This run uses the ASAP7 PDK with modified .lib files. The gates' delay, capacitance and power values were changed, so the results differ from those of the original ASAP7. The other PDK files (.lef, .gds, wire RC) are unchanged.

$ cat config.mk
export PLATFORM = asap7
export DESIGN_NAME = uart_tx_fifo
export DESIGN_NICKNAME = d
export VERILOG_FILES = /design/src/rtl/uart_pkg.sv /design/src/rtl/uart_byte_fifo.sv /design/src/rtl/uart_tx_fifo.sv
export SDC_FILE = /design/constraint.sdc
export NUM_CORES = 1
export LEC_CHECK = 0
export ABC_AREA = 1
export BC_NLDM_LIB_FILES = /design/modified/asap7sc7p5t_AO_RVT_FF_nldm_211120.lib /design/modified/asap7sc7p5t_INVBUF_RVT_FF_nldm_220122.lib /design/modified/asap7sc7p5t_OA_RVT_FF_nldm_211120.lib /design/modified/asap7sc7p5t_SIMPLE_RVT_FF_nldm_211120.lib /design/modified/asap7sc7p5t_SEQ_RVT_FF_nldm_220123.lib
export BUFFER_PORTS_ARGS = -buffer_cell BUFx2_ASAP7_75t_R
export CORE_ASPECT_RATIO = 0.5
export CORE_UTILIZATION = 65
export CORNER = BC
export DETAILED_ROUTE_END_ITERATION = 7
export PLACE_DENSITY = 0.89
export SLEW_MARGIN = 20
export SYNTH_ARGS = -nofsm -noshare
export SYNTH_HDL_FRONTEND = slang
export SYNTH_HIERARCHICAL = 1
export SYNTH_MINIMUM_KEEP_SIZE = 0
export SYNTH_SLANG_ARGS = --single-unit
$ cat constraint.sdc
# times in ps, capacitances in fF
create_clock -name clk -period 680 [get_ports clk]
set_clock_uncertainty 20 [all_clocks]
set_input_delay 68 -clock clk [delete_from_list [all_inputs] [get_ports clk]]
set_output_delay 68 -clock clk [all_outputs]
set_load 1 [all_outputs]
$ cat src/rtl/uart_pkg.sv
// Shared types and constants for the keyboard-controller UART transmit path.
package uart_pkg;
  typedef enum logic [1:0] {IDLE, START, DATA, STOP} tx_state_t;

  localparam int DATA_BITS       = 8;
  localparam int DEFAULT_DIVISOR = 434;
endpackage

$ cat src/rtl/uart_byte_fifo.sv
// Single-clock byte FIFO with first-word-fall-through read (dout always shows the head).
// Latency: a pushed byte is visible on dout and counted in level one cycle after the push edge.
// Backpressure: a push while full and a pop while empty are both ignored; the caller watches full.
module uart_byte_fifo #(
  parameter int DEPTH_LOG2 = 4
) (
  input  logic                  clk,
  input  logic                  reset,
  input  logic                  push,
  input  logic [7:0]            din,
  input  logic                  pop,
  output logic [7:0]            dout,
  output logic [DEPTH_LOG2:0]   level,
  output logic                  full,
  output logic                  empty
);
  localparam int                DEPTH    = 1 << DEPTH_LOG2;
  localparam logic [DEPTH_LOG2:0] LVL_FULL = (DEPTH_LOG2 + 1)'(DEPTH);

  logic [7:0]            mem [DEPTH];
  logic [DEPTH_LOG2-1:0] wr_ptr;
  logic [DEPTH_LOG2-1:0] rd_ptr;
  logic                  do_push;
  logic                  do_pop;

  // full/empty come from the registered level, so a same-edge pop never frees room for a push.
  assign full    = (level == LVL_FULL);
  assign empty   = (level == '0);
  assign do_push = push & ~full;
  assign do_pop  = pop & ~empty;
  assign dout    = mem[rd_ptr];

  always_ff @(posedge clk) begin
    if (do_push) begin
      mem[wr_ptr] <= din;
    end
  end

  always_ff @(posedge clk) begin
    if (!reset) begin
      wr_ptr <= '0;
      rd_ptr <= '0;
      level  <= '0;
    end else begin
      if (do_push) begin
        wr_ptr <= wr_ptr + 1'b1;
      end
      if (do_pop) begin
        rd_ptr <= rd_ptr + 1'b1;
      end
      case ({do_push, do_pop})
        2'b10:   level <= level + 1'b1;
        2'b01:   level <= level - 1'b1;
        default: level <= level;
      endcase
    end
  end
endmodule

$ cat src/rtl/uart_tx_fifo.sv
// UART transmit path: byte FIFO feeding an 8N1 serializer with its own baud divider.
// Latency: a byte written into an empty FIFO while idle starts its start bit one edge later.
// Backpressure: none upstream; writes while full are dropped and flagged in the sticky ovf bit.
module uart_tx_fifo
  import uart_pkg::*;
#(
  parameter int DIVISOR    = DEFAULT_DIVISOR,
  parameter int DEPTH_LOG2 = 4
) (
  input  logic                  clk,
  input  logic                  reset,
  input  logic                  wr_en,
  input  logic [7:0]            wr_data,
  input  logic                  irq_en,
  input  logic                  ovf_clr,
  output logic                  txd,
  output logic                  busy,
  output logic                  empty,
  output logic                  full,
  output logic [DEPTH_LOG2:0]   level,
  output logic                  ovf,
  output logic                  irq_n
);
  localparam logic [15:0] RELOAD   = 16'(DIVISOR - 1);
  localparam logic [2:0]  LAST_BIT = 3'(DATA_BITS - 1);

  tx_state_t   state;
  logic [15:0] baud_cnt;
  logic [2:0]  bit_cnt;
  logic [7:0]  shift;
  logic [7:0]  fifo_dout;
  logic        expired;
  logic        fifo_pop;

  assign busy    = (state != IDLE);
  assign expired = (baud_cnt == '0);
  // Pop exactly when the FSM loads a new frame: from IDLE, or at stop-bit expiry for back-to-back.
  assign fifo_pop = ~empty & ((state == IDLE) | ((state == STOP) & expired));

  uart_byte_fifo #(
    .DEPTH_LOG2(DEPTH_LOG2)
  ) u_fifo (
    .clk   (clk),
    .reset (reset),
    .push  (wr_en),
    .din   (wr_data),
    .pop   (fifo_pop),
    .dout  (fifo_dout),
    .level (level),
    .full  (full),
    .empty (empty)
  );

  always_ff @(posedge clk) begin
    if (!reset) begin
      state    <= IDLE;
      baud_cnt <= '0;
      bit_cnt  <= '0;
      shift    <= '0;
      txd      <= 1'b1;
    end else begin
      case (state)
        IDLE: begin
          if (!empty) begin
            shift    <= fifo_dout;
            txd      <= 1'b0;
            baud_cnt <= RELOAD;
            state    <= START;
          end
        end
        START: begin
          if (expired) begin
            txd      <= shift[0];
            bit_cnt  <= '0;
            baud_cnt <= RELOAD;
            state    <= DATA;
          end else begin
            baud_cnt <= baud_cnt - 1'b1;
          end
        end
        DATA: begin
          if (expired) begin
            baud_cnt <= RELOAD;
            if (bit_cnt == LAST_BIT) begin
              txd   <= 1'b1;
              state <= STOP;
            end else begin
              shift   <= shift >> 1;
              txd     <= shift[1];
              bit_cnt <= bit_cnt + 1'b1;
            end
          end else begin
            baud_cnt <= baud_cnt - 1'b1;
          end
        end
        STOP: begin
          if (expired) begin
            if (!empty) begin
              shift    <= fifo_dout;
              txd      <= 1'b0;
              baud_cnt <= RELOAD;
              state    <= START;
            end else begin
              state <= IDLE;
            end
          end else begin
            baud_cnt <= baud_cnt - 1'b1;
          end
        end
        default: state <= IDLE;
      endcase
    end
  end

  // Dropped write beats a same-edge clear so no overflow event is ever lost.
  always_ff @(posedge clk) begin
    if (!reset) begin
      ovf   <= 1'b0;
      irq_n <= 1'b1;
    end else begin
      if (wr_en & full) begin
        ovf <= 1'b1;
      end else if (ovf_clr) begin
        ovf <= 1'b0;
      end
      irq_n <= ~(irq_en & empty & ~busy);
    end
  end
endmodule

$ cat asap7_excerpts/config.mk
# Excerpt of asap7/config.mk
# The design's config.mk overrides what is set with ?=.
export DONT_USE_CELLS          = *x1p*_ASAP7* *xp*_ASAP7*
export DONT_USE_CELLS          += SDF* ICG*
export MIN_ROUTING_LAYER       ?= M2
export MIN_CLK_ROUTING_LAYER   ?= M4
export MAX_ROUTING_LAYER       ?= M7
$ cat asap7_excerpts/tech.lef
# Excerpt of asap7/lef/asap7_tech_1x_201209.lef
LAYER M1
  TYPE ROUTING ;
  DIRECTION VERTICAL ;
  PITCH 0.036 ;
  WIDTH 0.018 ;
END M1
LAYER M2
  TYPE ROUTING ;
  DIRECTION HORIZONTAL ;
  WIDTH 0.018 ;
  PITCH 0.045 0.036 ;
END M2
LAYER M3
  TYPE ROUTING ;
  DIRECTION VERTICAL ;
  PITCH 0.036 ;
  WIDTH 0.018 ;
END M3
LAYER M4
  TYPE ROUTING ;
  DIRECTION HORIZONTAL ;
  PITCH 0.048 ;
  WIDTH 0.024 ;
END M4
LAYER M5
  TYPE ROUTING ;
  DIRECTION VERTICAL ;
  PITCH 0.048 ;
  WIDTH 0.024 ;
END M5
LAYER M6
  TYPE ROUTING ;
  DIRECTION HORIZONTAL ;
  PITCH 0.064 ;
  WIDTH 0.032 ;
END M6
LAYER M7
  TYPE ROUTING ;
  DIRECTION VERTICAL ;
  PITCH 0.064 ;
  WIDTH 0.032 ;
  TYPE ROUTING ;
  DIRECTION VERTICAL ;
END M7
# Excerpt of asap7/lef/asap7sc7p5t_28_R_1x_220121a.lef
SITE asap7sc7p5t
  CLASS CORE ;
  SIZE 0.054 BY 0.270 ;
END asap7sc7p5t
$ cat asap7_excerpts/setRC.tcl
# Excerpt of asap7/setRC.tcl
# kohm/um and fF/um, for estimates until the routed wires are extracted.
set_layer_rc -layer M2 -resistance 4.62311E-02 -capacitance 1.84542E-01
set_layer_rc -layer M3 -resistance 3.63251E-02 -capacitance 1.53955E-01
set_layer_rc -layer M4 -resistance 2.03083E-02 -capacitance 1.89434E-01
set_layer_rc -layer M5 -resistance 1.93005E-02 -capacitance 1.71593E-01
set_layer_rc -layer M6 -resistance 1.18619E-02 -capacitance 1.76146E-01
set_layer_rc -layer M7 -resistance 1.25311E-02 -capacitance 1.47030E-01
set_wire_rc -signal -resistance 3.23151E-02 -capacitance 1.73323E-01
set_wire_rc -clock -resistance 5.13971E-02 -capacitance 1.44549E-01
$ cat asap7_excerpts/modified/cells.lib
/* modified .lib: these are not the original PDK's values */
/* An excerpt, not the whole library; the values are the modified ones that the flow read. Cells:
   for some kinds of gate, the type with the most instances after synthesis (run 1). It also covers
   part of the worst setup path after layout (run 1). Delay tables are given for some arcs of that
   path, cut to the rows and columns near its slews and loads. Of an arc's conditions, only those
   that set its delay on the path are kept. Further tables are examples, with their first few index
   points only. Units and nominal conditions, the same in each file, are given once. Other cells,
   attributes and tables are omitted. */
/* /design/modified/asap7sc7p5t_AO_RVT_FF_nldm_211120.lib (modified) */
library (asap7sc7p5t_AO_RVT_FF_nldm_211120) {
  delay_model : table_lookup;
  capacitive_load_unit (1,ff);
  leakage_power_unit : "1pW";
  time_unit : "1ps";
  voltage_unit : "1V";
  nom_voltage : 0.77;
  lu_table_template (delay_template_7x7_x1) {
    variable_1 : input_net_transition;
    variable_2 : total_output_net_capacitance;
  }
  power_lut_template (power_template_7x7_x1) {
    variable_1 : input_transition_time;
    variable_2 : total_output_net_capacitance;
  }
  cell (AO21x1_ASAP7_75t_R) {
    area : 0.08748;
    leakage_power () {
      value : 110.72;
    }
    pin (Y) {
      direction : output;
      function : "(A1 * A2) + (B)";
      internal_power () {
        related_pin : "B";
        when : "(!A1 * !A2)";
        rise_power (power_template_7x7_x1) {
          index_1 ("5, 10, 20");
          index_2 ("0.72, 1.44");
          values ( \
            "0.130791, 0.136944", \
            "0.124511, 0.129574", \
            "0.120834, 0.125424" \
          );
        }
      }
    }
    pin (A1) {
      direction : input;
      capacitance : 0.81221;
    }
    pin (A2) {
      direction : input;
      capacitance : 0.830767;
    }
    pin (B) {
      direction : input;
      capacitance : 0.831147;
    }
  }
  cell (AO31x2_ASAP7_75t_R) {
    area : 0.23328;
    pin (Y) {
      direction : output;
      function : "(A1 * A2 * A3) + (B)";
      timing () {
        related_pin : "B";
        timing_sense : positive_unate;
        timing_type : combinational;
        when : "(A1 * A2 * !A3)";
        cell_rise (delay_template_7x7_x1) {
          index_1 ("5, 10, 20");
          index_2 ("5.76, 11.52, 23.04, 46.08");
          values ( \
            "13.9242, 18.5275, 27.1668, 44.2142", \
            "14.6624, 19.263, 27.9153, 44.9722", \
            "16.3289, 20.9259, 29.5881, 46.6473" \
          );
        }
      }
    }
    pin (A1) {
      direction : input;
      capacitance : 1.61996;
    }
    pin (A2) {
      direction : input;
      capacitance : 1.51655;
    }
    pin (A3) {
      direction : input;
      capacitance : 1.50336;
    }
    pin (B) {
      direction : input;
      capacitance : 1.30472;
    }
  }
}
/* /design/modified/asap7sc7p5t_INVBUF_RVT_FF_nldm_220122.lib (modified) */
library (asap7sc7p5t_INVBUF_RVT_FF_nldm_211120) {
  lu_table_template (delay_template_7x7_x1) {
    variable_1 : input_net_transition;
    variable_2 : total_output_net_capacitance;
  }
  cell (BUFx2_ASAP7_75t_R) {
    area : 0.0729;
    leakage_power () {
      value : 121.77;
    }
    pin (Y) {
      direction : output;
      function : "A";
      timing () {
        related_pin : "A";
        timing_sense : positive_unate;
        timing_type : combinational;
        cell_rise (delay_template_7x7_x1) {
          index_1 ("5, 10, 20");
          index_2 ("1.44, 2.88");
          values ( \
            "13.7313, 16.206", \
            "15.3813, 17.8496", \
            "18.3052, 20.7582" \
          );
        }
      }
    }
    pin (A) {
      direction : input;
      capacitance : 0.623205;
    }
  }
  cell (INVx1_ASAP7_75t_R) {
    area : 0.04374;
    leakage_power () {
      value : 45.6627;
    }
    pin (Y) {
      direction : output;
      function : "!A";
      timing () {
        related_pin : "A";
        timing_sense : negative_unate;
        timing_type : combinational;
        cell_rise (delay_template_7x7_x1) {
          index_1 ("5, 10");
          index_2 ("0.72, 1.44, 2.88");
          values ( \
            "3.03736, 4.19227, 6.45377", \
            "3.90171, 5.17572, 7.42704" \
          );
        }
      }
    }
    pin (A) {
      direction : input;
      capacitance : 0.950365;
    }
  }
}
/* /design/modified/asap7sc7p5t_OA_RVT_FF_nldm_211120.lib (modified) */
library (asap7sc7p5t_OA_RVT_FF_nldm_211120) {
  lu_table_template (delay_template_7x7_x1) {
    variable_1 : input_net_transition;
    variable_2 : total_output_net_capacitance;
  }
  cell (OAI21x1_ASAP7_75t_R) {
    area : 0.11664;
    leakage_power () {
      value : 97.0691;
    }
    pin (Y) {
      direction : output;
      function : "(!A1 * !A2) + (!B)";
      timing () {
        related_pin : "A1";
        timing_sense : negative_unate;
        timing_type : combinational;
        cell_rise (delay_template_7x7_x1) {
          index_1 ("5, 10");
          index_2 ("0.72, 1.44, 2.88");
          values ( \
            "8.15779, 10.2078, 14.1743", \
            "9.76859, 11.7865, 15.7651" \
          );
        }
      }
    }
    pin (A1) {
      direction : input;
      capacitance : 1.63576;
    }
    pin (A2) {
      direction : input;
      capacitance : 1.42417;
    }
    pin (B) {
      direction : input;
      capacitance : 1.82013;
    }
  }
}
/* /design/modified/asap7sc7p5t_SIMPLE_RVT_FF_nldm_211120.lib (modified) */
library (asap7sc7p5t_SIMPLE_RVT_FF_nldm_250407) {
  lu_table_template (delay_template_7x7) {
    variable_1 : input_net_transition;
    variable_2 : total_output_net_capacitance;
  }
  power_lut_template (power_template_7x7) {
    variable_1 : input_transition_time;
    variable_2 : total_output_net_capacitance;
  }
  cell (AND2x2_ASAP7_75t_R) {
    area : 0.08748;
    cell_leakage_power : 65.8004;
    leakage_power () {
      value : 65.8004;
    }
    pin (Y) {
      direction : output;
      function : "(A * B)";
      timing () {
        related_pin : "A";
        timing_sense : positive_unate;
        timing_type : combinational;
        cell_fall (delay_template_7x7) {
          index_1 ("40, 80, 160");
          index_2 ("1.44, 2.88, 5.76");
          values ( \
            "19.8145, 21.6765, 24.7793", \
            "25.7066, 27.724, 30.9479", \
            "34.2094, 36.4544, 39.9297" \
          );
        }
      }
    }
    pin (A) {
      direction : input;
      capacitance : 0.639046;
    }
    pin (B) {
      direction : input;
      capacitance : 0.652022;
    }
  }
  cell (FAx1_ASAP7_75t_R) {
    area : 0.20412;
    cell_leakage_power : 152.702;
    leakage_power () {
      value : 152.702;
    }
    pin (CON) {
      direction : output;
      function : "(!A * !B) + (!A * !CI) + (!B * !CI)";
      timing () {
        related_pin : "CI";
        timing_sense : negative_unate;
        timing_type : combinational;
        when : "(!A * B)";
        cell_rise (delay_template_7x7) {
          index_1 ("5, 10, 20, 40, 80");
          index_2 ("0.72, 1.44, 2.88, 5.76");
          values ( \
            "11.7231, 15.1006, 21.6875, 34.6812", \
            "12.9632, 16.3625, 22.9968, 36.0318", \
            "15.6443, 19.0284, 25.6695, 38.7521", \
            "20.0427, 24.1578, 31.1939, 44.2827", \
            "25.9687, 31.3655, 40.4721, 55.4976" \
          );
        }
      }
    }
    pin (SN) {
      direction : output;
      function : "(A * B * !CI) + (A * !B * CI) + (!A * B * CI) + (!A * !B * !CI)";
    }
    pin (A) {
      direction : input;
      capacitance : 2.92189;
    }
    pin (B) {
      direction : input;
      capacitance : 3.20603;
    }
    pin (CI) {
      direction : input;
      capacitance : 2.36134;
    }
  }
  cell (NAND2x1_ASAP7_75t_R) {
    area : 0.08748;
    cell_leakage_power : 85.4367;
    leakage_power () {
      value : 85.4367;
    }
    pin (Y) {
      direction : output;
      function : "(!A) + (!B)";
      internal_power () {
        related_pin : "B";
        rise_power (power_template_7x7) {
          index_1 ("5, 10");
          index_2 ("0.72, 1.44, 2.88");
          values ( \
            "0.416977, 0.455891, 0.491496", \
            "0.380308, 0.414069, 0.453339" \
          );
        }
      }
    }
    pin (A) {
      direction : input;
      capacitance : 1.29478;
    }
    pin (B) {
      direction : input;
      capacitance : 1.29666;
    }
  }
  cell (NAND2x2_ASAP7_75t_R) {
    area : 0.1458;
    pin (Y) {
      direction : output;
      function : "(!A) + (!B)";
      timing () {
        related_pin : "A";
        timing_sense : negative_unate;
        timing_type : combinational;
        cell_rise (delay_template_7x7) {
          index_1 ("20, 40");
          index_2 ("1.44, 2.88, 5.76");
          values ( \
            "7.45737, 8.93949, 11.4478", \
            "9.99021, 11.8963, 15.1672" \
          );
        }
      }
    }
    pin (A) {
      direction : input;
      capacitance : 2.51891;
    }
    pin (B) {
      direction : input;
      capacitance : 2.66611;
    }
  }
  cell (NOR2x1_ASAP7_75t_R) {
    area : 0.08748;
    cell_leakage_power : 52.7538;
    leakage_power () {
      value : 52.7538;
    }
    pin (Y) {
      direction : output;
      function : "(!A * !B)";
    }
    pin (A) {
      direction : input;
      capacitance : 1.03497;
    }
    pin (B) {
      direction : input;
      capacitance : 1.04898;
    }
  }
  cell (NOR2x2_ASAP7_75t_R) {
    area : 0.1458;
    pin (Y) {
      direction : output;
      function : "(!A * !B)";
      timing () {
        related_pin : "B";
        timing_sense : negative_unate;
        timing_type : combinational;
        cell_fall (delay_template_7x7) {
          index_1 ("10, 20");
          index_2 ("11.52, 23.04");
          values ( \
            "20.9132, 35.334", \
            "24.2665, 38.7366" \
          );
        }
      }
    }
    pin (A) {
      direction : input;
      capacitance : 2.00289;
    }
    pin (B) {
      direction : input;
      capacitance : 2.11525;
    }
  }
  cell (OR4x1_ASAP7_75t_R) {
    area : 0.10206;
    cell_leakage_power : 88.0942;
    leakage_power () {
      value : 88.0942;
    }
    pin (Y) {
      direction : output;
      function : "(A) + (B) + (C) + (D)";
      timing () {
        related_pin : "A";
        timing_sense : positive_unate;
        timing_type : combinational;
        cell_rise (delay_template_7x7) {
          index_1 ("5, 10");
          index_2 ("0.72, 1.44");
          values ( \
            "6.14215, 7.41034", \
            "7.01976, 8.28947" \
          );
        }
      }
    }
    pin (A) {
      direction : input;
      capacitance : 0.716054;
    }
    pin (B) {
      direction : input;
      capacitance : 0.668873;
    }
    pin (C) {
      direction : input;
      capacitance : 0.667444;
    }
    pin (D) {
      direction : input;
      capacitance : 0.687183;
    }
  }
  cell (XOR2x2_ASAP7_75t_R) {
    area : 0.16038;
    cell_leakage_power : 105.672;
    leakage_power () {
      value : 105.672;
    }
    pin (Y) {
      direction : output;
      function : "(A * !B) + (!A * B)";
      timing () {
        related_pin : "B";
        timing_sense : non_unate;
        timing_type : combinational;
        cell_rise (delay_template_7x7) {
          index_1 ("10, 20, 40, 80");
          index_2 ("1.44, 2.88, 5.76");
          values ( \
            "17.5205, 19.3323, 22.416", \
            "19.5631, 21.3732, 24.4585", \
            "22.619, 24.421, 27.5023", \
            "27.0736, 28.8781, 31.9652" \
          );
        }
      }
    }
    pin (A) {
      direction : input;
      capacitance : 1.45391;
    }
    pin (B) {
      direction : input;
      capacitance : 1.57934;
    }
  }
}
/* /design/modified/asap7sc7p5t_SEQ_RVT_FF_nldm_220123.lib (modified) */
library (asap7sc7p5t_SEQ_RVT_FF_nldm_220123) {
  lu_table_template (delay_template_7x7) {
    variable_1 : input_net_transition;
    variable_2 : total_output_net_capacitance;
  }
  power_lut_template (passive_power_template_7x1) {
    variable_1 : input_transition_time;
  }
  cell (DFFHQNx1_ASAP7_75t_R) {
    area : 0.2916;
    leakage_power () {
      value : 185.359;
    }
    pin (QN) {
      direction : output;
      function : "IQN";
      timing () {
        related_pin : "CLK";
        timing_sense : non_unate;
        timing_type : rising_edge;
        cell_fall (delay_template_7x7) {
          index_1 ("10, 20, 40");
          index_2 ("5.76, 11.52, 23.04");
          values ( \
            "36.3678, 46.7018, 65.7934", \
            "38.2668, 48.622, 67.6932", \
            "41.0105, 51.3585, 70.4389" \
          );
        }
      }
    }
    pin (CLK) {
      direction : input;
      capacitance : 0.610752;
      internal_power () {
        when : "(!D * !QN)";
        fall_power (passive_power_template_7x1) {
          index_1 ("5, 10, 20");
          values ( \
            "1.31389, 1.30328, 1.29384" \
          );
        }
      }
    }
    pin (D) {
      direction : input;
      capacitance : 0.726979;
    }
    ff (IQN,IQNN) {
      clocked_on : "CLK";
      next_state : "!D";
    }
  }
}
# results with the modified .lib
-- Yosys cells after proc, flatten, opt, wreduce, memory -nomap -nowiden
Memory sizes are Yosys's and may differ from the RTL's. A register that Yosys moved wholly into a read port is not among the register bits.
Cells that the tools add are included.
- $add $sub $neg: 6
- equal/unequal tests: 13
- muxes and demuxes: 33
- bitwise logic cells: 12
- reduce and logical (&&, ||, !) cells: 13
- operators with widths (kind ; number):
    two-way mux 16 bit ; 3
    one-hot mux 16 bit (3 select lines) ; 1
    two-way mux 8 bit ; 4
    one-hot mux 8 bit (3 select lines) ; 1
    logical NOT 16 bit ; 1
    subtractor 16 x 1 -> 16 bit (second input constant) ; 1
    != test 2 bit (second input constant) ; 6
    two-way mux 1 bit ; 10
    two-way mux 2 bit ; 5
    one-hot mux 5 bit (2 select lines) ; 1
    two-way mux 3 bit ; 3
    adder 4 x 1 -> 4 bit (second input constant) ; 2
    two-way mux 4 bit ; 2
    one-hot mux 2 bit (4 select lines) ; 1
    AND reduction 4 bit ; 2
    nonzero test 2 bit ; 4
    AND 1 bit ; 7
    == test 2 bit (second input constant) ; 3
    one-hot mux 3 bit (2 select lines) ; 1
    adder 5 x 1 -> 5 bit (second input constant) ; 1
    == test 5 bit (second input constant) ; 1
    logical NOT 5 bit ; 1
    AND reduction 5 bit ; 1
    subtractor 5 x 1 -> 5 bit (second input constant) ; 1
    10 further kinds ; 14
- register bits: 45
- bits in writable memories: 128
- word-level logic and storage cells: 88
- memories kept: 1
- memories (memory ; words ; width ; read ports ; clocked after Yosys merged registers in ; write ports ; RTL line ; text):
    u_fifo.mem ; 16 ; 8 ; 1 ; 1 ; 1 ; uart_byte_fifo.sv:20 ; logic [7:0] mem [DEPTH];

-- Longest topological paths before layout
Gate-level depths: netlist (run 1).
- depth after elaboration: 7
- depth in mapped cells: 18

-- Hierarchy
Netlist (run 1), hierarchy kept.
- by module, submodules not included (module ; times used ; cells each ; area an instance (µm²) ; sequential area each (µm²)):
    uart_byte_fifo ; 1 ; 908 ; 110.837 ; 42.282
    uart_tx_fifo ; 1 ; 268 ; 32.659 ; 9.331

-- Worst setup path after synthesis (run 1)
Ideal clock, no wire load.
- kind: reg2reg
- start point: reg baud_cnt[4]
- end point: reg u_fifo.level[3]
- setup time: 10.8 ps
- arrival time: 278.7 ps
- data required time: 649.2 ps
- slack: 370.5 ps
- stages on the path, launching flop included: 18
- buffers on the path: 1
- clock period less this slack: 309.5 ps
- cells stage by stage: DFFHQNx1 > NAND2x2 > INVx1 > NAND2x1 > NOR2x2 > AO21x1 > BUFx3 > AND2x2 > INVx1 > AO31x2 > NOR2x1 > FAx1 > INVx1 > FAx1 > XOR2x2 > INVx1 > AO31x2 > AOI221x1
- word-level cells in the longest chain between the ends: 7
- elaborated cells on any way between the ends: 9
- those cells by class: eq/ne: 2; mux: 1; bitwise: 4; reduce/logical: 2
- ends and longest elaborated chain (element ; RTL line ; text):
    from (decl) ; uart_tx_fifo.sv:28 ; logic [15:0] baud_cnt;
    from (signal assigned) ; uart_tx_fifo.sv:78 ; baud_cnt <= baud_cnt - 1'b1;
    from (signal assigned) ; uart_tx_fifo.sv:93 ; baud_cnt <= baud_cnt - 1'b1;
    from (signal assigned) ; uart_tx_fifo.sv:107 ; baud_cnt <= baud_cnt - 1'b1;
    logical NOT 16 bit (*) ; uart_tx_fifo.sv:36 ; assign expired = (baud_cnt == '0);
    AND 1 bit (*) ; uart_tx_fifo.sv:38 ; assign fifo_pop = ~empty & ((state == IDLE) | ((state == STOP) & expired));
    OR 1 bit (*) ; uart_tx_fifo.sv:38 ;
    AND 1 bit (*) ; uart_tx_fifo.sv:38 ;
    via fifo_pop ; uart_tx_fifo.sv:33 ; logic fifo_pop;
    AND 1 bit (*) ; uart_byte_fifo.sv:30 ; assign do_pop = pop & ~empty;
    == test 2 x 1 -> 1 bit / == test 2 bit (equally long branches) ; uart_byte_fifo.sv:51 ; case ({do_push, do_pop})
    one-hot mux 5 bit (2 select lines) / nonzero test 2 bit (equally long branches) ; -- ;
    to (signal assigned) ; uart_byte_fifo.sv:52 ; 2'b10: level <= level + 1'b1;
    to (signal assigned) ; uart_byte_fifo.sv:53 ; 2'b01: level <= level - 1'b1;
    to (signal assigned) ; uart_byte_fifo.sv:54 ; default: level <= level;
    to (decl) ; uart_byte_fifo.sv:13 ; output logic [DEPTH_LOG2:0] level,
The timed path passes the listed nets; every way through them passes the cells marked *.
A chain may end at the register's enable or synchronous reset.

-- Final worst setup path (run 1)
Ends and elaborated chain as after synthesis.

-- Cells and area after synthesis (run 1), for the excerpt's cell types
- instances and area (library cell ; number ; area (µm²)):
    AO21x1 ; 269 ; 23.532
    NAND2x1 ; 197 ; 17.234
    DFFHQNx1 ; 177 ; 51.613
    OR4x1 ; 109 ; 11.125
    INVx1 ; 105 ; 4.593
    BUFx2 ; 69 ; 5.030
    AND2x2 ; 17 ; 1.487
    NOR2x1 ; 15 ; 1.312
    OAI21x1 ; 8 ; 0.933
    AO31x2 ; 5 ; 1.166
    NOR2x2 ; 5 ; 0.729
    XOR2x2 ; 4 ; 0.642
    NAND2x2 ; 4 ; 0.583
    FAx1 ; 2 ; 0.408
    types not in the excerpt (22) ; 190 ; 23.109
    all cells ; 1176 ; 143.496

-- Cell delays on the worst setup path of the routed design (run 1)
Loads are pin plus wire capacitance. Wire resistance can move a delay away from a plain table lookup.
- kind: reg2reg
- clock arrival at the launching flip-flop: 70.7 ps
- arc by arc (library cell ; timing arc ; transitions ; wire delay to the input (ps) ; input slew (ps) ; fanout ; load capacitance (fF) ; cell delay (ps)):
    DFFHQNx1 ; CLK -> QN ; rise -> fall ; 0.0 ; 14.9 ; 4 ; 6.39 ; 38.3
    NAND2x2 ; A -> Y ; fall -> rise ; 0.3 ; 29.8 ; 3 ; 3.28 ; 10.6
    INVx1 ; A -> Y ; rise -> fall ; 0.6 ; 12.3 ; 3 ; 3.53 ; 7.9
    NAND2x1 ; A -> Y ; fall -> rise ; 0.2 ; 12.1 ; 2 ; 2.98 ; 9.9
    NOR2x2 ; B -> Y ; rise -> fall ; 0.2 ; 14.3 ; 12 ; 17.79 ; 29.3
    AO21x1 ; A1 -> Y ; fall -> fall ; 2.0 ; 55.6 ; 20 ; 25.20 ; 43.0
    AND2x2 ; A -> Y ; fall -> fall ; 1.1 ; 78.9 ; 1 ; 1.01 ; 24.9
    INVx1 ; A -> Y ; fall -> rise ; 0.1 ; 6.8 ; 1 ; 1.55 ; 4.6
    AO31x2 ; B -> Y ; rise -> rise ; 0.2 ; 6.8 ; 10 ; 11.67 ; 17.6
    NOR2x1 ; A -> Y ; rise -> fall ; 2.1 ; 24.4 ; 3 ; 7.30 ; 30.4
    FAx1 ; CI -> CON ; fall -> rise ; 0.6 ; 49.0 ; 3 ; 3.51 ; 36.1
    INVx1 ; A -> Y ; rise -> fall ; 0.3 ; 52.5 ; 1 ; 2.42 ; 10.7
    FAx1 ; CI -> CON ; fall -> rise ; 0.1 ; 14.1 ; 1 ; 1.64 ; 18.4
    XOR2x2 ; B -> Y ; rise -> rise ; 0.1 ; 35.3 ; 2 ; 2.82 ; 23.5
    INVx1 ; A -> Y ; rise -> fall ; 0.3 ; 9.5 ; 1 ; 1.75 ; 4.9
    AO31x2 ; A3 -> Y ; fall -> fall ; 0.2 ; 6.7 ; 1 ; 1.42 ; 8.5
    AOI221x1 ; C -> Y ; fall -> rise ; 0.2 ; 4.4 ; 1 ; 0.91 ; 5.4
- arrival time: 403.5 ps
- data required time: 722.2 ps
- slack: 318.7 ps

# results with the modified .lib
==> results summary, run 1 <==
The pre-antenna-repair detailed-routing pass consisted of 4 iterations. Once detail routing completed, the nets flagged for antenna violations numbered 0. The first-pass GRT wire length is 4670 um. By area the synthesized netlist is led by DFFHQNx1_ASAP7_75t_R, AO21x1_ASAP7_75t_R, NAND2x1_ASAP7_75t_R. Per report_power, the clock group accounts for 19.9% of the total.

The worst-margin pin slew came out at 235 ps. The class of the most critical setup path is reg2reg. The flip-flop and latch area came out at 51.6 um2. The initial utilization of the core area, before any placement, comes to 66.8%. The max-slew violation count is 0. DFFHQNx1_ASAP7_75t_R takes more of the synthesized area than any other cell. Dividing the final minimum period by the clock period gives 53.1%.

The share of the synthesized area in the top cell type came out at 36.0%. In this run the worst path has a maximum fanout of 20. The run finished with clean final reports. In the post-route analysis, the smallest setup slack over all paths is 319 ps.

Measured on the finished design, the core utilization comes to 68.7%. The worst hold slack after final layout came out at 3.65 ps. IR analysis of the VDD net gives a maximum drop of 8.17 mV. The clock input transition at the sequential cells of the worst setup and hold paths came out at 15 ps. The weighted congestion at the end of routability-driven global placement is 0.569. Setup violations remaining at the end of the flow were counted as 0. The number of CTS-inserted buffers is 17. The cell area after synthesis came out at 143 um2. The die is 12.5 um tall.

STA classifies the critical path endpoint as a flop. The ratio of total power to cell area is 17400 nW/um2. In the final design database the tool counted 1156 nets. The final critical path time including I/O delays and setup is 361 ps. The internal power summed over all cells is 1.76 mW. The final count of hold timing violations is 0. The area of the die came out at 288 um2. The leakage power summed over all cells is 118 nW.

The arrival time at the worst endpoint came out at 404 ps. The number of gates resized after cts came out at 0. The gate count after technology mapping came out at 1176. For this block, the initial DRC count from the detailed router was 255.

The post-detailed-route via-to-cell ratio is 8.38. The number of different library cells in the post-synthesis netlist came out at 36. The detailed-route wire length came out at 2960 um. The endpoint required time on the critical path came out at 722 ps. The sum of M4 wire segment lengths after detailed routing came out at 388 um. The area of the multi-input gates came out at 79.0 um2.

The root buffer cell chosen for the clock tree is BUFx4_ASAP7_75t_R. The min-delay analysis places its worst path in the category in2reg. The combinational cell fraction of total power is 37.9%. After routing the design area is 148 um2. The quantity of I/O buffers inserted on ports is 23.

After detailed placement, the total cell area comes to 141 um2. The count of synthesis-stage warnings from yosys came out at 33. Synthesis produced a netlist with a net count of 1191. The sum of routed wire segments on M2 is 990 um.

In this run the horizontal extent of the chip is 23.0 um. Entering global routing, the biggest net connects 101 pins. The CTS H-tree depth came out at 4. The routed length on M3 came out at 1540 um.

The share of the yosys chip area belonging to registers is 36.0%. Summed over all nets, the half-perimeter wirelength after detailed placement is 1830 um. The mean post-synth cell area is 0.122 um2. Derived from the worst setup path, the maximum achievable clock frequency is 2.77 GHz. The total grt overflow is 0. The type of element launching the critical path is a flop. The post-layout total power is 2.56 mW. The count of standard-cell rows is 38. The headroom to the max-slew limit is 26.5%.

The switching power as a share of total power came out at 31.3%. The total area inside the core boundary comes to 215 um2. The via count of the first global-routing pass is 9446.

The clock sink total came out at 177. Across every metal layer, demand over resource in global routing totals 12.6%. The number of max-cap violations is 0.

The top metal layer carrying routed signals is M5. The post-synthesis sequential element count is 177. After detailed routing, the number of remaining DRC violations is 0.

The top-level port count is 24. The layout-stage area growth over the synthesis result is 2.92%. TritonCTS built the clock tree. The layout has 1019 filler cells. Adding up every negative setup slack in the final design gives 0 ps.

The total placed cells including tap cells is 1189. Setup repair after global routing left no endpoint under its margin. The register-to-register setup slack came out at 319 ps.

The post-CTS repair timing setup buffer count is 0. Of the cells placed in the final design, the portion with a size suffix greater than 1 is 11.4%. The non-filler instance count after layout is 1229.

The routed length per placed instance came out at 2.41 um. The worst setup slack before clock tree synthesis is 317 ps. The routed layout has 10300 vias. The sequential share of power is 42.2%.

The clock reaches the later pin of the worst-skew pair after 72 ps. The longest clock path from root to sink contains 2 buffers. The total inserted antenna cells came out at 0. The switching power summed over all nets came out at 0.802 mW.
-- cell families (layout without fill, tap and decap cells) --
| logic type | Yosys count | in the layout | share of synthesized area, % |
|---|---|---|---|
| xor+xnor | 6 | 6 | 0.671 |
| flops | 177 | 177 | 36.0 |
| buf+inv | 204 | 181 | 8.99 |
| simple gates | 392 | 392 | 26.8 |
| compound gates | 395 | 395 | 27.3 |
| fa+ha+maj | 2 | 2 | 0.284 |
-- flip-flops by register name, summed over array words and instances (netlist names), named ones only --
name / count
baud_cnt: 16
bit_cnt: 3
irq_n: 1
ovf: 1
shift: 8
state: 2
txd: 1
u_fifo/level: 5
u_fifo/mem: 128
u_fifo/rd_ptr: 4
u_fifo/wr_ptr: 4
-- path summary, 6_finish.rpt --
check / start / end / cells after the start
worst max-delay path: baud_cnt[4] / u_fifo/level[3] / 16
worst min-delay path: ovf_clr / ovf / 4
worst max register to register: baud_cnt[4] / u_fifo/level[3] / 16
worst min register to register: u_fifo/mem[15][7] / u_fifo/mem[15][7] / 1
-- layer usage --
| metal | vias up | GRT usage [%] |
|---|---|---|
| M1 | 3921 | - |
| M7 | - | 0 |
| M4 | 43 | 3.15 |
| M2 | 5499 | 28.1 |
| M6 | 0 | 0 |
| M3 | 831 | 27.5 |
| M5 | 0 | 2.03 |
-- critical path: stages, from the launching register on --
cell and delay [ps]:
DFFHQNx1_ASAP7_75t_R 38, NAND2x2_ASAP7_75t_R 11, INVx1_ASAP7_75t_R 8, NAND2x1_ASAP7_75t_R 10, NOR2x2_ASAP7_75t_R 29, AO21x1_ASAP7_75t_R 43
AND2x2_ASAP7_75t_R 25, INVx1_ASAP7_75t_R 5, AO31x2_ASAP7_75t_R 18, NOR2x1_ASAP7_75t_R 30, FAx1_ASAP7_75t_R 36, INVx1_ASAP7_75t_R 11
FAx1_ASAP7_75t_R 18, XOR2x2_ASAP7_75t_R 23, INVx1_ASAP7_75t_R 5, AO31x2_ASAP7_75t_R 9, AOI221x1_ASAP7_75t_R 5
-- what timing repair did --
item                                    CTS  global route
endpoints found under the setup margin    0             0
hold endpoints to repair                  7             0
hold buffers                              4             0
-- layout by cell type, fill, tap and decap left out, types with 4 or more instances in the layout --
cell,synthesis,final
AND2x2_ASAP7_75t_R,17,17
AND3x1_ASAP7_75t_R,4,4
AO21x1_ASAP7_75t_R,269,269
AO22x1_ASAP7_75t_R,9,9
AO31x2_ASAP7_75t_R,5,5
AOI21x1_ASAP7_75t_R,97,97
BUFx10_ASAP7_75t_R,0,18
BUFx2_ASAP7_75t_R,69,28
DFFHQNx1_ASAP7_75t_R,177,177
INVx1_ASAP7_75t_R,105,105
INVx2_ASAP7_75t_R,5,7
NAND2x1_ASAP7_75t_R,197,197
NAND2x2_ASAP7_75t_R,4,4
NAND3x1_ASAP7_75t_R,22,22
NOR2x1_ASAP7_75t_R,15,15
NOR2x2_ASAP7_75t_R,5,5
OAI21x1_ASAP7_75t_R,8,8
OR2x2_ASAP7_75t_R,10,10
OR4x1_ASAP7_75t_R,109,109
XOR2x2_ASAP7_75t_R,4,4
-- Yosys cell counts (all sizes together) --
cell,n
AND2,19
AND3,4
AO21,270
AO22,9
AO31,5
AOI21,97
AOI211,2
AOI221,1
BUF,92
DFFHQN,177
FA,2
INV,112
NAND2,201
NAND3,23
NOR2,20
OA21,2
OAI21,8
OAI22,1
OR2,13
OR3,3
OR4,109
XNOR2,2
XOR2,4
-- power by group through the flow --
stage	Clock, mW	Combinational, mW	Sequential, mW
6_report	0.511	0.972	1.08
5_1_grt	0.523	1.00	1.09
4_1_cts	0.511	0.954	1.08
3_5_place_dp	0	0.950	1.11
3_3_place_gp	0	0.923	1.10
2_1_floorplan	0	0.938	1.08
-- cell type report --
| class | instances | share of cell area [%] |
|---|---|---|
| multi-input cells | 795 | 53.5 |
| well taps | 76 | 1.50 |
| repair buffers | 38 | 2.83 |
| flip-flops and latches | 177 | 34.9 |
| clock buffers | 23 | 3.38 |
| inverters | 112 | 3.42 |
| clock inverters | 8 | 0.444 |
Power figures use the tool's default switching activity.
==> run 2, diff against run 1 <==
--- a/config.mk
+++ b/config.mk
@@ -9,10 +9,10 @@
 export BC_NLDM_LIB_FILES = /design/modified/asap7sc7p5t_AO_RVT_FF_nldm_211120.lib /design/modified/asap7sc7p5t_INVBUF_RVT_FF_nldm_220122.lib /design/modified/asap7sc7p5t_OA_RVT_FF_nldm_211120.lib /design/modified/asap7sc7p5t_SIMPLE_RVT_FF_nldm_211120.lib /design/modified/asap7sc7p5t_SEQ_RVT_FF_nldm_220123.lib
 export BUFFER_PORTS_ARGS = -buffer_cell BUFx2_ASAP7_75t_R
 export CORE_ASPECT_RATIO = 0.5
-export CORE_UTILIZATION = 65
+export CORE_UTILIZATION = 63
 export CORNER = BC
 export DETAILED_ROUTE_END_ITERATION = 7
-export PLACE_DENSITY = 0.89
+export PLACE_DENSITY = 0.86
 export SLEW_MARGIN = 20
 export SYNTH_ARGS = -nofsm -noshare
 export SYNTH_HDL_FRONTEND = slang
==> constraint.sdc (replaced) <==
# times in ps, capacitances in fF
create_clock -name clk -period 363 [get_ports clk]
set_clock_uncertainty 20 [all_clocks]
set_input_delay 36.3 -clock clk [delete_from_list [all_inputs] [get_ports clk]]
set_output_delay 36.3 -clock clk [all_outputs]
set_load 1 [all_outputs]
# results with the modified .lib
==> run 2 against run 1 <==
  * First-iteration DRC count fell by 11%
  * Sequential power rose by 87%
  * Global-route usage rose by 0.52 points
  * Hold slack got worse by 1.8 ps
  * Clock power rose by 130%
  * Non-clock buffer count rose by 38
  * Power rose by 95%
==> results summary, run 2 (same netlist as run 1, synthesis figures left out) <==
The total inserted antenna cells came to 0 (unchanged). The clock tree root driver cell was BUFx8_ASAP7_75t_R (was BUFx4_ASAP7_75t_R). The worst voltage drop across the vdd grid is 16.3 mV (was 8.17 mV).

The final count of hold timing violations came to 0 (unchanged). The final layout net count came out at 1194 (was 1156). The number of setup violations in the final report is 0 (unchanged). The worst setup slack before clock tree synthesis is 69.4 ps (was 317 ps). The total grt overflow came out at 0 (unchanged).

The final non-filler cell area is 151 um2 (was 148 um2). The endpoint required time on the critical path is 405 ps (was 722 ps). The ratio of total power to cell area came out at 33100 nW/um2 (was 17400 nW/um2). The number of iterations in the first detailed-routing pass is 4 (unchanged). The number of CTS-inserted buffers is 17 (unchanged). The cell count of the worst hold path came to 1 (was 4).

The clock tree from TritonCTS is built (unchanged). The via count of the first global-routing pass came out at 9705 (was 9446). The top-level port count is 24 (unchanged).

Most frequent cells in the layout: AO21x1_ASAP7_75t_R, NAND2x1_ASAP7_75t_R, DFFHQNx1_ASAP7_75t_R, OR4x1_ASAP7_75t_R, INVx1_ASAP7_75t_R (unchanged). The post-DP HPWL is 1890 um (was 1830 um). The standard cell core area came out at 224 um2 (was 215 um2).

The starting density of the core was 64.1% (was 66.8%). The type of element launching the critical path was a flop (unchanged). The horizontal die dimension came out at 23.3 um (was 23.0 um). The number of max-cap violations came to 0 (unchanged). The cell area after placement is 141 um2 (about the same). The detailed-route wire length is 3190 um (was 2960 um). The leakage power summed over all cells came to 122 nW (was 118 nW).

The CTS H-tree depth came out at 4 (unchanged). The antenna violation net count after detailed routing is 0 (unchanged). The headroom to the max-slew limit is 54.5% (was 26.5%). The clock insertion delay at the later pin of the skew report was 70 ps (was 72 ps).

The clock sink total is 177 (unchanged). The class of the most critical setup path is reg2reg (unchanged). Top Registers: u_fifo/mem: 128 flops, baud_cnt: 16 flops, shift: 8 flops (unchanged). The fraction of layout cells with a size suffix above 1 came out at 14.3% (was 11.4%). The quantity of I/O buffers inserted on ports was 23 (unchanged). The via count of the routed design came to 10600 (was 10300). The logic depth of the worst register-to-register path is 9 (was 16). The layout-stage area growth over the synthesis result is 5.28% (was 2.92%). The DRC violation count after routing came out at 0 (unchanged). The upper clock frequency limit came out at 3.38 GHz (was 2.77 GHz). The pin count of the biggest net entering global routing is 65 (was 101).

The maximum fanout count along the critical path was 61 (was 20). The final worst setup slack is 67.3 ps (was 319 ps). The weighted congestion at the end of routability-driven global placement came to 0.583 (was 0.569). The max-slew violation count came out at 0 (unchanged). The arrival time at the worst endpoint came out at 337 ps (was 404 ps). The register ranked first by flip-flop count is u_fifo/mem (unchanged). The register-to-register setup slack came to 67 ps (was 319 ps). The worst hold-check path type was reg2reg (was in2reg). The initial detailed-routing violation count came out at 227 (was 255).

The post-route fraction of the period consumed by the critical path is 81.5% (was 53.1%). The kind of capture point of the worst setup path is a flop (unchanged). The routed length per placed instance is 2.51 um (was 2.41 um).

The first-pass GRT wire length is 4960 um (was 4670 um). The count of standard-cell rows is 39 (was 38). The most common library cell in the layout ignoring fill and taps is AO21x1_ASAP7_75t_R (unchanged). The clock input transition at the sequential cells of the worst setup and hold paths came out at 14 ps (was 15 ps). Outcome: completed (unchanged). The overall global routing resource usage is 13.1% (was 12.6%). Setup repair after global routing missed its margin: false (unchanged). The sum of negative setup slack came out at 0 ps (unchanged). The die outline height was 12.7 um (was 12.5 um). The final critical path time including I/O delays and setup is 296 ps (was 361 ps). The clock tree buffer depth is 2 (unchanged). The worst-margin pin slew is 145 ps (was 235 ps). The post-detailed-route via-to-cell ratio is 8.38 (about the same). The area of the die is 296 um2 (was 288 um2).

The flip-flop count of the largest register, all copies and words added came out at 128 (unchanged).
-- run 2: changes by cell type in the layout (fill, tap and decap cells not counted), sizes merged --
cell / before / now
INV: 120 / 126
BUF: 61 / 94
-- run 2: final timing paths --
check	from	endpoint
setup / recovery	u_fifo/level[3]	u_fifo/mem[13][6]
hold / removal	u_fifo/rd_ptr[2]	flop
setup reg to reg	u_fifo/level[3]	u_fifo/mem[13][6]
hold reg to reg	u_fifo/rd_ptr[2]	flop
-- run 2: area by class of cell --
type                    instances  area (um2)
flip-flops and latches        177        51.6
clock buffers                  18        5.74
repair buffers                 76        6.12
clock inverters                14        1.30
fillers                      1052        73.0
well taps                      78        2.27
multi-input cells             795        79.0
inverters                     112        5.04
-- run 2: repair_timing --
action,CTS,global route
hold buffers,35,2
setup buffers,0,0
resized for setup,0,0
hold endpoints to repair,148,2
-- run 2: routing by layer --
metal,share of wire (%),wire length [um],vias to the layer above,GRT usage [%]
M4,16,495,62,3.93
M7,0,0,-,0
M2,34,1070,5679,30.8
M1,-,-,3998,-
M3,49,1580,900,27.0
M6,0,0,0,0
M5,1.3,43,2,2.07
-- run 2: critical path, stage by stage, from the launching register on --
cell and delay, ps:
DFFHQNx1_ASAP7_75t_R 40, NAND2x2_ASAP7_75t_R 11, NOR2x2_ASAP7_75t_R 15, AOI21x1_ASAP7_75t_R 22, INVx3_ASAP7_75t_R 18, NOR2x2_ASAP7_75t_R 71
BUFx3_ASAP7_75t_R 39, AOI21x1_ASAP7_75t_R 5, AO21x1_ASAP7_75t_R 9, BUFx2_ASAP7_75t_R 13
-- run 2: where the power goes --
part / internal, mW / total (mW) / leakage [nW] / switching (mW)
sequential: 1.85 / 2.02 / 31.2 / 0.170
clock: 0.755 / 1.16 / 9.55 / 0.408
combinational: 0.817 / 1.82 / 80.8 / 1.01
total: 3.42 / 5.00 / 122 / 1.58
-- run 2: metrics by stage --
stage	util [%]	total power, mW	hold slack (ps)	cells
2_1_floorplan	-	3.78	3.66	1176
3_3_place_gp	62.9	3.83	4.11	1200
3_5_place_dp	63.1	3.85	4.32	1201
4_1_cts	67.4	4.99	0.872	1268
5_1_grt	67.4	5.09	1.38	1270
6_report	67.4	5.00	1.81	1270
==> run 3, diff against run 2 <==
==> constraint.sdc (replaced) <==
# times in ps, capacitances in fF
create_clock -name clk -period 300 [get_ports clk]
set_clock_uncertainty 20 [all_clocks]
set_input_delay 30 -clock clk [delete_from_list [all_inputs] [get_ports clk]]
set_output_delay 30 -clock clk [all_outputs]
set_load 1 [all_outputs]
# results with the modified .lib
==> run 3 against run 2 <==
  * Power rose by 24%
  * Count of clock-buffer cells in the layout rose by 7
  * Non-clock buffer count rose by 17
  * Wire length fell by 0.56%
  * Maximum frequency rose by 4.7%
  * Setup slack got worse by 50 ps
  * Flip-flop and latch count did not move
  * Via count rose by 1.0%
  * Hold slack improved by 0.36 ps
==> results summary, run 3 (same netlist as run 1, synthesis figures left out) <==
Outcome: completed (unchanged). The number of iterations in the first detailed-routing pass is 4 (unchanged). The post-route fraction of the period consumed by the critical path is 94.1% (was 81.5%). The maximum fanout count along the critical path came out at 10 (was 61).

The register ranked first by flip-flop count is u_fifo/mem (unchanged). The class of the most critical setup path is reg2reg (unchanged). The worst setup slack before clock tree synthesis is 17.7 ps (was 69.4 ps).

The ratio of total power to cell area came out at 40500 nW/um2 (was 33100 nW/um2). The type of element launching the critical path is a flop (unchanged). The sum of negative setup slack came to 0 ps (unchanged). The fraction of layout cells with a size suffix above 1 is 15.6% (was 14.3%). Critical path, cell by cell: NAND2x2, NOR2x2, NAND2x1, INVx1, AOI21x1, AND2x2, INVx1, AO31x2, NOR2x2, FAx1, INVx1, FAx1, XOR2x2, INVx1, AO31x2, AOI221x1 (was NAND2x2, NOR2x2, AOI21x1, INVx3, NOR2x2, BUFx3, AOI21x1, AO21x1, BUFx2).

The final non-filler cell area came out at 153 um2 (was 151 um2). The top-level port count is 24 (unchanged). The number of gates resized after cts was 0 (unchanged).

The initial detailed-routing violation count is 217 (was 227). The upper clock frequency limit is 3.54 GHz (was 3.38 GHz). The post-layout total power came to 6.19 mW (was 5.00 mW). The horizontal die dimension was 23.3 um (unchanged). The capture endpoint of the worst hold path is irq_n. The clock tree buffer depth is 2 (unchanged). The weighted congestion at the end of routability-driven global placement came out at 0.564 (was 0.583). The worst stage delay on the critical path came out at 41 ps (was 71 ps). Most frequent cells in the layout: AO21x1_ASAP7_75t_R, NAND2x1_ASAP7_75t_R, DFFHQNx1_ASAP7_75t_R, OR4x1_ASAP7_75t_R, INVx1_ASAP7_75t_R (unchanged). The register-to-register setup slack is 18 ps (was 67 ps). The clock insertion delay at the later pin of the skew report is 68 ps (was 70 ps). The clock tree root driver cell is BUFx8_ASAP7_75t_R (unchanged). The max-slew violation count is 0 (unchanged). The DRC violation count after routing came out at 0 (unchanged). The hold buffer count at CTS is 46 (was 35). Setup repair after global routing missed its margin: false (unchanged). The via count of the first global-routing pass came out at 9798 (was 9705). The logic depth of the worst register-to-register path is 16 (was 9). The standard cell core area came to 224 um2 (unchanged). The headroom to the max-slew limit is 55.2% (was 54.5%).

The first-pass GRT wire length came out at 4990 um (was 4960 um). The endpoint of the worst register-to-register path is u_fifo/level[3] (was u_fifo/mem[13][6]). Top Registers: u_fifo/mem: 128 flops, baud_cnt: 16 flops, shift: 8 flops (unchanged).

The count of standard-cell rows came out at 39 (unchanged). The number of max-cap violations is 0 (unchanged). The die outline height is 12.7 um (unchanged). The total grt overflow came out at 0 (unchanged). The post-CTS repair timing setup buffer count came out at 0 (unchanged). The final layout net count came out at 1211 (was 1194). The kind of capture point of the worst setup path was a flop (unchanged).

The leakage power summed over all cells came out at 124 nW (was 122 nW). The overall global routing resource usage was 13.2% (was 13.1%). The endpoint required time on the critical path came out at 341 ps (was 405 ps). The number of setup violations in the final report came out at 0 (unchanged).

The cell area after placement came to 142 um2 (was 141 um2). The routed length per placed instance came out at 2.46 um (was 2.51 um). The total inserted antenna cells is 0 (unchanged). The post-DP HPWL came to 1920 um (was 1890 um). The clock tree from TritonCTS is built (unchanged). The layout-stage area growth over the synthesis result came out at 6.61% (was 5.28%). The via count of the routed design came out at 10800 (was 10600). The startpoint of the most critical hold path is irq_en (was u_fifo/rd_ptr[2]). The cell count of the worst hold path is 6 (was 1). The slowest stage cell on the critical path is DFFHQNx1_ASAP7_75t_R (was NOR2x2_ASAP7_75t_R). The final count of hold timing violations came to 0 (unchanged). The clock input transition at the sequential cells of the worst setup and hold paths came out at 13 ps (was 14 ps).

The clock sink total came out at 177 (unchanged). The worst flop-to-flop path startpoint was u_fifo/level[3] (unchanged). The CTS H-tree depth came out at 4 (unchanged). The worst hold slack after final layout is 2.17 ps (was 1.81 ps). The worst-margin pin slew is 143 ps (was 145 ps). The area of the die is 296 um2 (unchanged). The number of buffers and inverters on the critical path came out at 4 (was 3). The worst hold-check path type is in2reg (was reg2reg).

The final worst setup slack was 17.7 ps (was 67.3 ps). The detailed-route wire length is 3170 um (was 3190 um). Counting stages on the worst path, the most repeated cell is INVx1_ASAP7_75t_R. The final critical path time including I/O delays and setup came out at 282 ps (was 296 ps). The worst voltage drop across the vdd grid was 21.6 mV (was 16.3 mV). The antenna violation net count after detailed routing was 0 (unchanged). The most common library cell in the layout ignoring fill and taps is AO21x1_ASAP7_75t_R (unchanged).

The pin count of the biggest net entering global routing came out at 65 (unchanged). The post-detailed-route via-to-cell ratio came to 8.35 (was 8.38). The critical path's top delay family was simple AND/OR/NAND/NOR gates (unchanged). The starting density of the core came out at 64.1% (unchanged). The quantity of I/O buffers inserted on ports came out at 23 (unchanged).

The arrival time at the worst endpoint was 324 ps (was 337 ps). The flip-flop count of the largest register, all copies and words added came out at 128 (unchanged). The number of CTS-inserted buffers came out at 17 (unchanged).
[run 3: layer usage]
metal,GRT usage (%),wire (um),up-vias
M5,2.28,52,2
M1,-,-,4032
M2,30.5,1060,5809
M7,0,0,-
M3,27.9,1630,848
M4,3.31,432,59
M6,0,2,0
[run 3: how the worst max path moves through the flow]
stage	slack, ps	endpoint	depth (start not counted)	startpoint
CTS	20	u_fifo/level[3]	16	u_fifo/level[3]
global route	10	u_fifo/level[3]	16	u_fifo/level[3]
finish	18	u_fifo/level[3]	16	u_fifo/level[3]
floorplan	2	u_fifo/level[3]	17	baud_cnt[4]
detailed placement	18	u_fifo/level[3]	16	u_fifo/level[3]
global placement	23	u_fifo/level[3]	16	u_fifo/level[3]
[run 3: metrics by stage]
step,util [%],instances
2_1_floorplan,-,1176
3_3_place_gp,63.4,1209
3_5_place_dp,63.4,1209
4_1_cts,68.3,1287
5_1_grt,68.3,1287
6_report,68.3,1287
[run 3: worst register-to-register path: cells and delay by family (launching register included)]
| family | cells | stage delay [ps] |
|---|---|---|
| simple gates | 5 | 65 |
| fa+ha+maj | 2 | 50 |
| compound gates | 4 | 43 |
| flops | 1 | 41 |
| buf+inv | 4 | 36 |
| xor+xnor | 1 | 23 |
[run 3: cell type report]
| cell class | count | area (um2) |
|---|---|---|
| multi-input combinational | 795 | 79.0 |
| fill | 1039 | 71.0 |
| sequential | 177 | 51.6 |
| timing repair buffer | 93 | 7.48 |
| clock buffer | 25 | 7.07 |
| inverter | 112 | 5.04 |
| tap | 78 | 2.27 |
| clock inverter | 7 | 0.467 |
[run 3: power by group]
group          total (mW)  leakage [nW]  switching, mW  internal (mW)
clock                1.50          10.3          0.435           1.07
combinational        2.25          82.9           1.23           1.02
sequential           2.43          31.2          0.196           2.24
total                6.19           124           1.86           4.33
